===== config.mk =====
export PLATFORM = ihp-sg13g2
export DESIGN_NAME = mem_stage
export DESIGN_NICKNAME = d
export VERILOG_FILES = /design/src/rtl/mips_pkg.sv /design/src/rtl/mem_lane_align.sv /design/src/rtl/mem_stage.sv
export SDC_FILE = /design/constraint.sdc
export NUM_CORES = 1
export LEC_CHECK = 0
export BUFFER_PORTS_ARGS = -buffer_cell sg13g2_buf_1
export CORE_ASPECT_RATIO = 1.4
export CORE_UTILIZATION = 53
export DETAILED_ROUTE_END_ITERATION = 8
export GPL_TIMING_DRIVEN = 0
export PLACE_DENSITY = 0.82
export SETUP_SLACK_MARGIN = 0.15
export SLEW_MARGIN = 40
export SYNTH_ARGS = -nofsm -noshare
export SYNTH_HDL_FRONTEND = slang
export SYNTH_SLANG_ARGS = --single-unit

===== constraint.sdc =====
create_clock -name clk -period 6.9 [get_ports clk]
set_input_delay 1.725 -clock clk [delete_from_list [all_inputs] [get_ports clk]]
set_output_delay 1.725 -clock clk [all_outputs]
set_load 0.1 [all_outputs]

===== src/rtl/mips_pkg.sv =====
// Shared encodings for the MIPS memory stage: access sizes, memory FSM states
// and the alignment rule used by the lane aligner.
package mips_pkg;

    localparam logic [1:0] DS_WORD = 2'b00;
    localparam logic [1:0] DS_HALF = 2'b01;
    localparam logic [1:0] DS_BYTE = 2'b10;

    typedef enum logic [1:0] {
        ST_IDLE  = 2'd0,
        ST_WAIT  = 2'd1,
        ST_FAULT = 2'd2
    } mem_state_t;

    // Dsize 2'b11 falls into the word rule.
    function automatic logic addr_misaligned(input logic [1:0] dsize, input logic [1:0] offset);
        case (dsize)
            DS_BYTE: addr_misaligned = 1'b0;
            DS_HALF: addr_misaligned = offset[0];
            default: addr_misaligned = (offset != 2'b00);
        endcase
    endfunction

endpackage


===== src/rtl/mem_lane_align.sv =====
// Big-endian byte-lane steering: store enables/replicated data and load lane
// extraction with sign or zero extension. Purely combinational.
module mem_lane_align
    import mips_pkg::*;
(
    input  logic [1:0]  dsize,
    input  logic [1:0]  offset,
    input  logic [31:0] store_data,
    input  logic        load_ext,
    input  logic [31:0] rdata,
    output logic [3:0]  be,
    output logic [31:0] wdata,
    output logic [31:0] load_data,
    output logic        misaligned
);

    logic [7:0]  byte_lane;
    logic [15:0] half_lane;

    always_comb begin
        be         = 4'b1111;
        wdata      = store_data;
        load_data  = rdata;
        byte_lane  = 8'h00;
        half_lane  = 16'h0000;
        misaligned = addr_misaligned(dsize, offset);

        case (dsize)
            DS_BYTE: begin
                be    = 4'b1000 >> offset;
                wdata = {4{store_data[7:0]}};
                // Offset 0 is the most significant byte.
                case (offset)
                    2'd0:    byte_lane = rdata[31:24];
                    2'd1:    byte_lane = rdata[23:16];
                    2'd2:    byte_lane = rdata[15:8];
                    default: byte_lane = rdata[7:0];
                endcase
                load_data = load_ext ? {{24{byte_lane[7]}}, byte_lane}
                                     : {24'h000000, byte_lane};
            end
            DS_HALF: begin
                be        = offset[1] ? 4'b0011 : 4'b1100;
                wdata     = {2{store_data[15:0]}};
                half_lane = offset[1] ? rdata[15:0] : rdata[31:16];
                load_data = load_ext ? {{16{half_lane[15]}}, half_lane}
                                     : {16'h0000, half_lane};
            end
            default: begin
                be        = 4'b1111;
                wdata     = store_data;
                load_data = rdata;
            end
        endcase
    end

endmodule


===== src/rtl/mem_stage.sv =====
// MEM stage of the 5-stage MIPS pipeline: EX/MEM register, req/ack data-memory
// controller with misalignment and timeout aborts, and the MEM/WB register.
module mem_stage
    import mips_pkg::*;
#(
    parameter int TIMEOUT = 16,
    parameter int CNT_W   = 5
) (
    input  logic        clk,
    input  logic        reset,
    input  logic        MemWr,
    input  logic        MemtoReg,
    input  logic        RegWr,
    input  logic        Branch,
    input  logic        Zero,
    input  logic        Jump,
    input  logic        Jal,
    input  logic        Loadext,
    input  logic [1:0]  Dsize,
    input  logic [31:0] ALUout,
    input  logic [31:0] BusB,
    input  logic [31:0] BranchTarget,
    input  logic [31:0] Delayslot2,
    input  logic [4:0]  Rw,
    output logic        stall,
    output logic        take_branch,
    output logic        take_jump,
    output logic [31:0] branch_target,
    output logic        dmem_req,
    output logic        dmem_we,
    output logic [31:0] dmem_addr,
    output logic [3:0]  dmem_be,
    output logic [31:0] dmem_wdata,
    input  logic [31:0] dmem_rdata,
    input  logic        dmem_ack,
    output logic        wb_RegWr,
    output logic [4:0]  wb_Rw,
    output logic [31:0] wb_data,
    output logic        mem_fault,
    output logic [31:0] fault_addr
);

    logic        m_MemWr, m_MemtoReg, m_RegWr, m_Branch, m_Zero, m_Jump, m_Jal, m_Loadext;
    logic [1:0]  m_Dsize;
    logic [31:0] m_ALUout, m_BusB, m_BranchTarget, m_Delayslot2;
    logic [4:0]  m_Rw;

    mem_state_t       state, next_state;
    logic [CNT_W-1:0] cnt, cnt_next;

    logic        mem_op, ack_ok, wb_load, wb_fault;
    logic [3:0]  al_be;
    logic [31:0] al_wdata, load_data, wb_next;
    logic        misaligned;

    // ---- EX/MEM register ----
    always_ff @(posedge clk or posedge reset) begin
        if (reset) begin
            m_MemWr        <= 1'b0;
            m_MemtoReg     <= 1'b0;
            m_RegWr        <= 1'b0;
            m_Branch       <= 1'b0;
            m_Zero         <= 1'b0;
            m_Jump         <= 1'b0;
            m_Jal          <= 1'b0;
            m_Loadext      <= 1'b0;
            m_Dsize        <= 2'b00;
            m_ALUout       <= 32'h0;
            m_BusB         <= 32'h0;
            m_BranchTarget <= 32'h0;
            m_Delayslot2   <= 32'h0;
            m_Rw           <= 5'd0;
        end else if (!stall) begin
            m_MemWr        <= MemWr;
            m_MemtoReg     <= MemtoReg;
            m_RegWr        <= RegWr;
            m_Branch       <= Branch;
            m_Zero         <= Zero;
            m_Jump         <= Jump;
            m_Jal          <= Jal;
            m_Loadext      <= Loadext;
            m_Dsize        <= Dsize;
            m_ALUout       <= ALUout;
            m_BusB         <= BusB;
            m_BranchTarget <= BranchTarget;
            m_Delayslot2   <= Delayslot2;
            m_Rw           <= Rw;
        end
    end

    assign mem_op        = m_MemWr | m_MemtoReg;
    assign take_branch   = m_Branch & m_Zero;
    assign take_jump     = m_Jump;
    assign branch_target = m_BranchTarget;

    mem_lane_align u_align (
        .dsize      (m_Dsize),
        .offset     (m_ALUout[1:0]),
        .store_data (m_BusB),
        .load_ext   (m_Loadext),
        .rdata      (dmem_rdata),
        .be         (al_be),
        .wdata      (al_wdata),
        .load_data  (load_data),
        .misaligned (misaligned)
    );

    // ---- memory access FSM ----
    always_ff @(posedge clk or posedge reset) begin
        if (reset) begin
            state <= ST_IDLE;
            cnt   <= '0;
        end else begin
            state <= next_state;
            cnt   <= cnt_next;
        end
    end

    // cnt holds the number of request cycles already spent without ack.
    always_comb begin
        next_state = state;
        cnt_next   = cnt;
        dmem_req   = 1'b0;
        ack_ok     = 1'b0;
        wb_load    = 1'b0;
        wb_fault   = 1'b0;
        case (state)
            ST_IDLE: begin
                if (!mem_op) begin
                    wb_load = 1'b1;
                end else if (misaligned) begin
                    next_state = ST_FAULT;
                end else begin
                    dmem_req = 1'b1;
                    if (dmem_ack) begin
                        ack_ok  = 1'b1;
                        wb_load = 1'b1;
                    end else if (TIMEOUT <= 1) begin
                        next_state = ST_FAULT;
                    end else begin
                        next_state = ST_WAIT;
                        cnt_next   = CNT_W'(1);
                    end
                end
            end
            ST_WAIT: begin
                dmem_req = 1'b1;
                if (dmem_ack) begin
                    ack_ok     = 1'b1;
                    wb_load    = 1'b1;
                    next_state = ST_IDLE;
                    cnt_next   = '0;
                end else if (cnt == CNT_W'(TIMEOUT - 1)) begin
                    next_state = ST_FAULT;
                end else begin
                    cnt_next = cnt + CNT_W'(1);
                end
            end
            ST_FAULT: begin
                wb_load    = 1'b1;
                wb_fault   = 1'b1;
                next_state = ST_IDLE;
                cnt_next   = '0;
            end
            default: begin
                next_state = ST_IDLE;
                cnt_next   = '0;
            end
        endcase
    end

    assign stall      = mem_op & ~ack_ok & (state != ST_FAULT);
    assign mem_fault  = (state == ST_FAULT);
    assign dmem_we    = m_MemWr & dmem_req;
    assign dmem_be    = dmem_req ? al_be : 4'b0000;
    assign dmem_wdata = m_MemWr ? al_wdata : 32'h0;
    assign dmem_addr  = {m_ALUout[31:2], 2'b00};

    always_ff @(posedge clk or posedge reset) begin
        if (reset) begin
            fault_addr <= 32'h0;
        end else if (state == ST_FAULT) begin
            fault_addr <= m_ALUout;
        end
    end

    assign wb_next = m_Jal      ? m_Delayslot2 :
                     m_MemtoReg ? load_data    : m_ALUout;

    // ---- MEM/WB register ----
    always_ff @(posedge clk or posedge reset) begin
        if (reset) begin
            wb_RegWr <= 1'b0;
            wb_Rw    <= 5'd0;
            wb_data  <= 32'h0;
        end else if (wb_load) begin
            wb_RegWr <= m_RegWr & ~wb_fault;
            wb_Rw    <= m_Rw;
            wb_data  <= wb_next;
        end
    end

endmodule


==> reports/results.ini, run 1 <==
[floorplanning]
die_area_um2=53300
row_count=60
die_h_um=266
core_area_um2=37300
tapCellCount=0
die_x_um=200
initial_utilization=0.542
io_pins=354

[synthesis]
synth.most_common_cell=dfrbpq_1
syn_area_um2=20200
ys_top_cells_by_area=dfrbpq_1 53%, mux2_1 17%, o21ai_1 3.6%
syn_avg_cell_area_um2=19.9
synth_top_cell_by_area=dfrbpq_1
ys_seq_elements=220
netlist_instances=1016
synth_commonest_cells=220 x dfrbpq_1, 193 x mux2_1, 81 x o21ai_1
synth_top_area_frac=0.533
ys.warnings.count=1
synth-seq-area-share=0.533
ys_types=35
synthFlopType=dfrbpq_1

[setup_path]
cp.required_ps=5180
cpLargestDelayFamily=buffers and inverters
startpoint_type=input pin
end_kind=output pin
slowest_stage=buf_1
crit_buf_inv=6
crit_type=input pin to output pin
r2r-start=m_ALUout[0]$_DFFE_PP0N_
cp_max_fo=8
cpPeakStageDelay_ps=410
arrival_ps=3010
crit_chain=buf_2 -> o21ai_1 -> a21oi_2 -> or2_1 -> buf_8 -> inv_8 -> buf_8 -> buf_1 -> buf_1
setup.worst_path.start=dmem_ack

[sta]
hold_viol_final=0
finalSetupViolCount=0
relSlewSlack=0.810
min_period_over_period=0.687
final.setup.tns_ps=0
fmax_mhz=211
skew_ps=12.5
final_max_slew_viol_count=0
drv_fanout=0
post-route-min-period_ps=4740
rsz0062_at_grt=false
worstMarginPinSlew_ps=476

[grt]
grt_max_degree=11
grtUsageTotal=0.129
overflow=0
grt_pass1_wl_um=76200
antenna_found_initial=0
first_global_vias=9541

[cells_and_area]
multi_input_area_um2=7830
final_cell_count_no_fill=1515
final_nets=1694
seqCellArea_um2=10800
antennaDiodeCount=0
area_growth_pct=23.6
layout-drive-gt1-share=0.0614
n_fill_cell=1727
post-route-cell-area_um2=25000

[drt]
drt_wl_total_um=53800
drcViolationCount=0
dr.pass1.iters=4
avgViaCountPerCell=6.43
wl_per_cell_um=35.5
dr.first_iter.drc_count=684
via_count=9735
final_antenna_net_count=0

[clock_tree]
cts_root_buf=buf_8
clkTransAtPathRegs_ps=30
cts_buffer_depth=3
hold_buffers=0
clock_latency_ps=310
cts_buffers=33
cts.sinks=220
cts_setup_buffers=0
cts_tree=built
htreeDepth=2
cts_resized=0

[placement]
dp_cells=1479
placedInstanceArea_um2=23600
gp_congestion=0.605
dp_hpwl_um=44400
io_buffer_count=350

[min_path]
worstHoldPathType=register to register
min_from=fault_addr[1]$_DFFE_PP0P_

[run]
cap_violations=0

[status]
status=finished, final reports clean

-- worst min-delay path, stage by stage (launching register included) --
cell,delay [ps]
dfrbpq_1,170
nand2_1,40
o21ai_1,40
-- cell usage in the layout (no fill, tap or decap), types with 25 or more instances in the layout --
master    Yosys  final
and2_1       33     33
a221oi_1     26     26
buf_1        65    529
buf_16       11     39
nand2b_1     25     25
o21ai_1      81     81
inv_1        30     30
nand3_1      25     25
nand3b_1     32     32
nand2_1      65     65
buf_2        33     33
dfrbpq_1    220    220
mux2_1      193    193
a21oi_1      56     56
-- worst paths after layout --
path	to	slack, ps	depth (start not counted)
setup / recovery	stall	2160	9
hold / removal	fault_addr[1]$_DFFE_PP0P_	290	2
setup reg to reg	branch_target[2]$_DFFE_PP0N_	4440	14
hold reg to reg	fault_addr[1]$_DFFE_PP0P_	290	2
max in group asynchronous	m_ALUout[1]$_DFFE_PP0N_	3960	7
min in group asynchronous	m_ALUout[24]$_DFFE_PP0N_	2000	4
-- registers in the layout, indices dropped and copies added (netlist names), 2 cells and up --
register and cells:
branch_target 32, cnt 5, fault_addr 32, m_ALUout 32, m_BusB 32, m_Delayslot2 32
m_Dsize 2, m_Rw 5, state 2, wb_Rw 5, wb_data 32
-- cells by family (layout without fill, tap and decap cells) --
group           count (synthesis)  after routing  synth area share
compound gates                191            191            0.0956
flops                         220            220             0.533
simple gates                  259            259             0.116
other cells                     1              2          0.000359
xor+xnor                        1              1          0.000717
mux                           194            194             0.175
buf+inv                       150            648            0.0800
-- layer usage --
metal,vias to the layer above,routed length [um],GRT usage
Metal1,4706,-,-
Metal2,4602,27000,0.328
Metal3,423,22900,0.192
Metal4,4,3920,0.0130
Metal5,-,9,0
-- area by class of cell --
cell class,count,area share
sequential,220,0.431
clock inverter,1,0.000435
inverter,34,0.00842
tie,2,0.000580
clock buffer,33,0.0555
timing repair buffer,464,0.135
buffer,116,0.0563
multi-input combinational,645,0.313
-- per-stage QoR --
stage                     setup slack (ps)   util  hold WS [ps]
after floorplan                       1240      -           272
after global placement                -151  0.610           272
after detailed placement              2150  0.632           283
after CTS                             2150  0.669           287
after global routing                  2080  0.670           310
final                                 2160  0.670           286
Power of run 1 is left out: the tool's default activity adds up to more than one toggle a clock period on the data nets, which glitch-free logic cannot reach.
==> run 2, diff against run 1 <==
==> constraint.sdc (replaced) <==
create_clock -name clk -period 4.75 [get_ports clk]
set_input_delay 1.1875 -clock clk [delete_from_list [all_inputs] [get_ports clk]]
set_output_delay 1.1875 -clock clk [all_outputs]
set_load 0.1 [all_outputs]
==> run 2 against run 1 <==
  * Count of clock-buffer cells in the layout did not move
  * Global-route usage rose by 0.28 points
  * Cell count barely moved
  * Register-to-register slack got worse by 2100 ps
  * Setup slack got worse by 1100 ps
  * Sequential cell count did not move
  * First-iteration DRC count fell by 5.7%
  * Core utilization barely moved
  * Hold slack improved by 9.8 ps
  * Wire length rose by 1.2%
  * Cell area barely moved
  * Largest cell class unchanged
  * Highest routed layer unchanged
==> reports/results.ini, run 2 (same netlist as run 1, synthesis figures left out) <==
[sta]
relSlewSlack=0.808  ; was 0.810
hold_viol_final=0  ; unchanged
final.setup.tns_ps=0  ; unchanged
drv_fanout=0  ; unchanged
final_max_slew_viol_count=0  ; unchanged
fmax_mhz=272
skew_ps=11.5  ; was 12.5 ps
post-route-min-period_ps=3680
worstMarginPinSlew_ps=481  ; was 476 ps
finalSetupViolCount=0  ; unchanged
rsz0062_at_grt=false  ; unchanged
min_period_over_period=0.775
timing.hold.ws_ps=295  ; was 286 ps

[placement]
gp_congestion=0.603  ; was 0.605
io_buffer_count=350  ; unchanged
dp_hpwl_um=44600  ; was 44400 um

[cells_and_area]
mostFrequentLayoutCells=530 x buf_1, 220 x dfrbpq_1, 193 x mux2_1  ; was 529 x buf_1, 220 x dfrbpq_1, 193 x mux2_1
antennaDiodeCount=0  ; unchanged
area_growth_pct=23.6  ; about the same
final_nets=1695  ; was 1694
layout-drive-gt1-share=0.0620  ; was 0.0614
n_fill_cell=1747  ; was 1727
final_common_cell=buf_1  ; unchanged
fin_util=0.670  ; about the same

[min_path]
hold_depth=2  ; unchanged
min_from=fault_addr[1]$_DFFE_PP0P_  ; unchanged
worstHoldPathType=register to register  ; unchanged

[clock_tree]
clkTransAtPathRegs_ps=30  ; about the same
cts_tree=built  ; unchanged
cts_root_buf=buf_8  ; unchanged
cts_buffer_depth=3  ; unchanged
hold_buffers=0  ; unchanged
cts_buffers=33  ; unchanged
cts_setup_buffers=0  ; unchanged
cts.sinks=220  ; unchanged
cts_resized=0  ; unchanged
clock_latency_ps=300  ; was 310 ps
htreeDepth=2  ; unchanged

[setup_path]
arrival_ps=2500  ; was 3010 ps
crit_type=input pin to output pin  ; unchanged
startpoint_type=input pin  ; unchanged
r2r-start=m_ALUout[0]$_DFFE_PP0N_  ; unchanged
end_kind=output pin  ; unchanged
setup.worst_path.start=dmem_ack  ; unchanged
cp_max_fo=8  ; unchanged
reg2reg_depth=14  ; unchanged
cp.required_ps=3560  ; was 5180 ps

[drt]
metal3_length_um=22900  ; about the same
avgViaCountPerCell=6.45  ; was 6.43
wl_metal4_um=4080  ; was 3920 um
dr.first_iter.drc_count=645  ; was 684
drcViolationCount=0  ; unchanged
wl_per_cell_um=35.9  ; was 35.5 um
dr.pass1.iters=4  ; unchanged
via_count=9772  ; was 9735
final_antenna_net_count=0  ; unchanged
drt_wl_total_um=54400  ; was 53800 um
drt-metal2-wl_um=27400  ; was 27000 um

[floorplanning]
die_x_um=200  ; unchanged
die_area_um2=53300  ; unchanged
core_area_um2=37300  ; unchanged
tapCellCount=0  ; unchanged
die_h_um=266  ; unchanged
io_pins=354  ; unchanged
row_count=60  ; unchanged
initial_utilization=0.542  ; unchanged

[run]
cap_violations=0  ; unchanged

[status]
status=finished, final reports clean  ; unchanged

[grt]
grt_pass1_wl_um=78200  ; was 76200 um
first_global_vias=9894  ; was 9541
antenna_found_initial=0  ; unchanged
overflow=0  ; unchanged
grtUsageTotal=0.132  ; was 0.129
grt_max_degree=11  ; unchanged

## run 2: cell types whose count changed in the layout (fill, tap and decap cells not counted)
cell / previous run / this run
buf_1: 529 / 530
inv_1: 30 / 29
inv_2: 1 / 2
## run 2: layout make-up
class	instances	area (um^2)	area share
multi-input cells	645	7830	0.313
repair buffers	465	3370	0.135
inverters	34	212	0.00849
clock inverters	1	10.9	0.000435
tie cells	2	14.5	0.000580
plain buffers	116	1410	0.0563
clock buffers	33	1390	0.0555
flip-flops and latches	220	10800	0.431
## run 2: final timing paths
| check | end | slack (ps) |
|---|---|---|
| min in group asynchronous | m_ALUout[21]$_DFFE_PP0N_ | 1420 |
| setup reg to reg | branch_target[2]$_DFFE_PP0N_ | 2330 |
| setup / recovery | stall | 1070 |
| max in group asynchronous | branch_target[26]$_DFFE_PP0N_ | 2570 |
| hold / removal | fault_addr[1]$_DFFE_PP0P_ | 300 |
| hold reg to reg | fault_addr[1]$_DFFE_PP0P_ | 300 |
## run 2: stage by stage
| step | setup slack (ps) | cell area, um^2 | cells |
|---|---|---|---|
| global route | 962 | 25000 | 1516 |
| detailed placement | 1040 | 23600 | 1480 |
| CTS | 1040 | 25000 | 1514 |
| finish | 1070 | 25000 | 1516 |
| floorplan | 1470 | 20200 | 1017 |
| global placement | 662 | 22800 | 1367 |
## run 2: worst max-delay path, stage by stage
cell,delay [ps]
buf_2,90
o21ai_1,120
a21oi_2,80
or2_1,140
buf_8,100
inv_8,40
buf_8,80
buf_1,240
buf_1,410
## run 2: layer usage
metal | vias up | GRT usage | share of wire
Metal5 | - | 0 | 0.0016
Metal4 | 13 | 0.0144 | 0.075
Metal1 | 4714 | - | -
Metal3 | 456 | 0.193 | 0.42
Metal2 | 4589 | 0.337 | 0.50
Power of run 2 is left out for the same reason.
==> run 3, diff against run 2 <==
==> constraint.sdc (replaced) <==
create_clock -name clk -period 3.5 [get_ports clk]
set_input_delay 0.875 -clock clk [delete_from_list [all_inputs] [get_ports clk]]
set_output_delay 0.875 -clock clk [all_outputs]
set_load 0.1 [all_outputs]
==> run 3 against run 2 <==
  * Global-route usage unchanged
  * Die area did not move
  * Critical path depth increased by 3
  * Wire length rose by 0.21%
  * First-iteration DRC count increased by 1.9%
  * Cell count did not move
  * Count of clock-buffer cells in the layout is the same
  * Cell area is essentially flat
  * Register-to-register slack got worse by 1300 ps
  * Hold slack got worse by 1.7 ps
  * Core utilization barely moved
  * Sequential share of layout area about the same
  * Critical path type is now register to output pin
  * Highest routed layer unchanged
==> reports/results.ini, run 3 (same netlist as run 1, synthesis figures left out) <==
[cells_and_area]
final_common_cell=buf_1  ; unchanged
area_growth_pct=23.7  ; was 23.6%
post-route-cell-area_um2=25000  ; about the same
final_nets=1695  ; unchanged
mostFrequentLayoutCells=528 x buf_1, 220 x dfrbpq_1, 193 x mux2_1  ; was 530 x buf_1, 220 x dfrbpq_1, 193 x mux2_1
n_fill_cell=1748  ; was 1747
multi_input_area_um2=7830  ; unchanged
layout-drive-gt1-share=0.0633  ; was 0.0620
antennaDiodeCount=0  ; unchanged
seqCellArea_um2=10800  ; unchanged

[grt]
antenna_found_initial=0  ; unchanged
grt_max_degree=11  ; unchanged
first_global_vias=9894  ; unchanged
overflow=0  ; unchanged
grt_pass1_wl_um=78200  ; unchanged
grtUsageTotal=0.132  ; unchanged

[drt]
dr.pass1.iters=4  ; unchanged
final_antenna_net_count=0  ; unchanged
dr.first_iter.drc_count=657  ; was 645
metal3_length_um=23000  ; was 22900 um
avgViaCountPerCell=6.43  ; was 6.45
drcViolationCount=0  ; unchanged
via_count=9748  ; was 9772
wl_metal4_um=3970  ; was 4080 um
drt_wl_total_um=54600  ; was 54400 um
drt-metal2-wl_um=27600  ; was 27400 um
wl_per_cell_um=36.0  ; was 35.9 um

[floorplanning]
core_area_um2=37300  ; unchanged
io_pins=354  ; unchanged
die_area_um2=53300  ; unchanged
tapCellCount=0  ; unchanged
row_count=60  ; unchanged
die_x_um=200  ; unchanged
die_h_um=266  ; unchanged
initial_utilization=0.542  ; unchanged

[min_path]
worstHoldPathType=register to register  ; unchanged
min_from=fault_addr[1]$_DFFE_PP0P_  ; unchanged
hold-path-endpoint=fault_addr[1]$_DFFE_PP0P_  ; unchanged
hold_depth=2  ; unchanged

[clock_tree]
cts.sinks=220  ; unchanged
clkTransAtPathRegs_ps=30  ; about the same
htreeDepth=2  ; unchanged
cts_buffers=33  ; unchanged
cts_root_buf=buf_8  ; unchanged
cts_tree=built  ; unchanged
clock_latency_ps=310  ; was 300 ps
cts_buffer_depth=3  ; unchanged

[setup_path]
startpoint_type=register  ; was input pin
cpLargestDelayFamily=buffers and inverters  ; unchanged
reg2reg_slack_ps=1030  ; was 2330 ps
crit_type=register to output pin  ; was input pin to output pin
cp_max_fo=8  ; unchanged
r2r-start=m_ALUout[0]$_DFFE_PP0N_  ; unchanged
arrival_ps=2320  ; was 2500 ps
crit_buf_inv=8  ; was 6
cp.required_ps=2620  ; was 3560 ps
end_kind=output pin  ; unchanged
slowest_stage=buf_2  ; was buf_1
cpPeakStageDelay_ps=290  ; was 410 ps
reg2reg_depth=14  ; unchanged
r2r_end=branch_target[2]$_DFFE_PP0N_  ; unchanged
crit_chain=buf_16 -> buf_1 -> nor2b_1 -> a221oi_1 -> buf_2 -> a21oi_2 -> or2_1 -> buf_8 -> inv_8 -> buf_8 -> buf_1 -> buf_2  ; was buf_2 -> o21ai_1 -> a21oi_2 -> or2_1 -> buf_8 -> inv_8 -> buf_8 -> buf_1 -> buf_1

[placement]
gp_congestion=0.603  ; unchanged
dp_hpwl_um=44600  ; unchanged
placedInstanceArea_um2=23600  ; unchanged
io_buffer_count=350  ; unchanged

[sta]
drv_fanout=0  ; unchanged
fmax_mhz=313
post-route-min-period_ps=3190
rsz0062_at_grt=false  ; unchanged
final_max_slew_viol_count=0  ; unchanged
relSlewSlack=0.808  ; about the same
skew_ps=11.2  ; was 11.5 ps
hold_viol_final=0  ; unchanged
finalSetupViolCount=0  ; unchanged
worstMarginPinSlew_ps=481  ; about the same
min_period_over_period=0.912

[status]
status=finished, final reports clean  ; unchanged

[run]
cap_violations=0  ; unchanged

-- run 3: changes by cell type in the layout (fill, tap and decap cells not counted) --
cell	before	now
buf_1	530	528
buf_2	33	35
-- run 3: worst register-to-register path: stages, from the launching register on --
cell and delay, ps:
dfrbpq_1 210, buf_16 90, buf_1 210, nor2b_1 80
a221oi_1 230, buf_2 180, a21oi_2 130, or2_1 140
buf_8 100, inv_8 40, buf_16 70, buf_1 260
buf_16 150, buf_1 210, mux2_1 230
-- run 3: per-stage QoR --
stage / util / setup WS, ps / TNS (ps) / hold WS (ps) / instances
global placement: 0.610 / -276 / -36450 / 272 / 1367
CTS: 0.670 / 173 / 0 / 295 / 1514
finish: 0.670 / 307 / 0 / 294 / 1516
global route: 0.670 / 171 / 0 / 307 / 1516
detailed placement: 0.632 / 417 / 0 / 283 / 1480
floorplan: - / 529 / 0 / 272 / 1017
-- run 3: what timing repair did --
action                     CTS  global route
setup endpoints to repair    0             2
hold buffers                 0             0
setup buffers                0             0
resized for setup            0             2
-- run 3: how the worst max path moves through the flow --
stage                                        from  slack (ps)  cells past startpoint                            end
after floorplan                             reset         530                      1   branch_target[0]$_DFFE_PP0N_
after CTS                 m_ALUout[0]$_DFFE_PP0N_         170                     12                          stall
final                     m_ALUout[0]$_DFFE_PP0N_         310                     12                          stall
after detailed placement                 dmem_ack         420                      9                          stall
after global placement                      reset        -280                      2  branch_target[30]$_DFFE_PP0N_
after global routing       m_Dsize[1]$_DFFE_PP0N_         170                     10                     dmem_be[2]
-- run 3: layout make-up --
type / instances / area share
Buffer: 116 / 0.0563
Clock inverter: 1 / 0.000435
Timing Repair Buffer: 465 / 0.135
Sequential cell: 220 / 0.431
Multi-Input combinational cell: 645 / 0.313
Clock buffer: 33 / 0.0555
Tie cell: 2 / 0.000580
Inverter: 34 / 0.00848
-- run 3: routing by layer --
metal / vias to the layer above / global-route usage / part of all wire
Metal1: 4715 / - / -
Metal3: 430 / 0.193 / 0.42
Metal2: 4592 / 0.337 / 0.51
Metal4: 11 / 0.0144 / 0.073
Metal5: - / 0 / 0.0010
Power of run 3 is left out for the same reason.
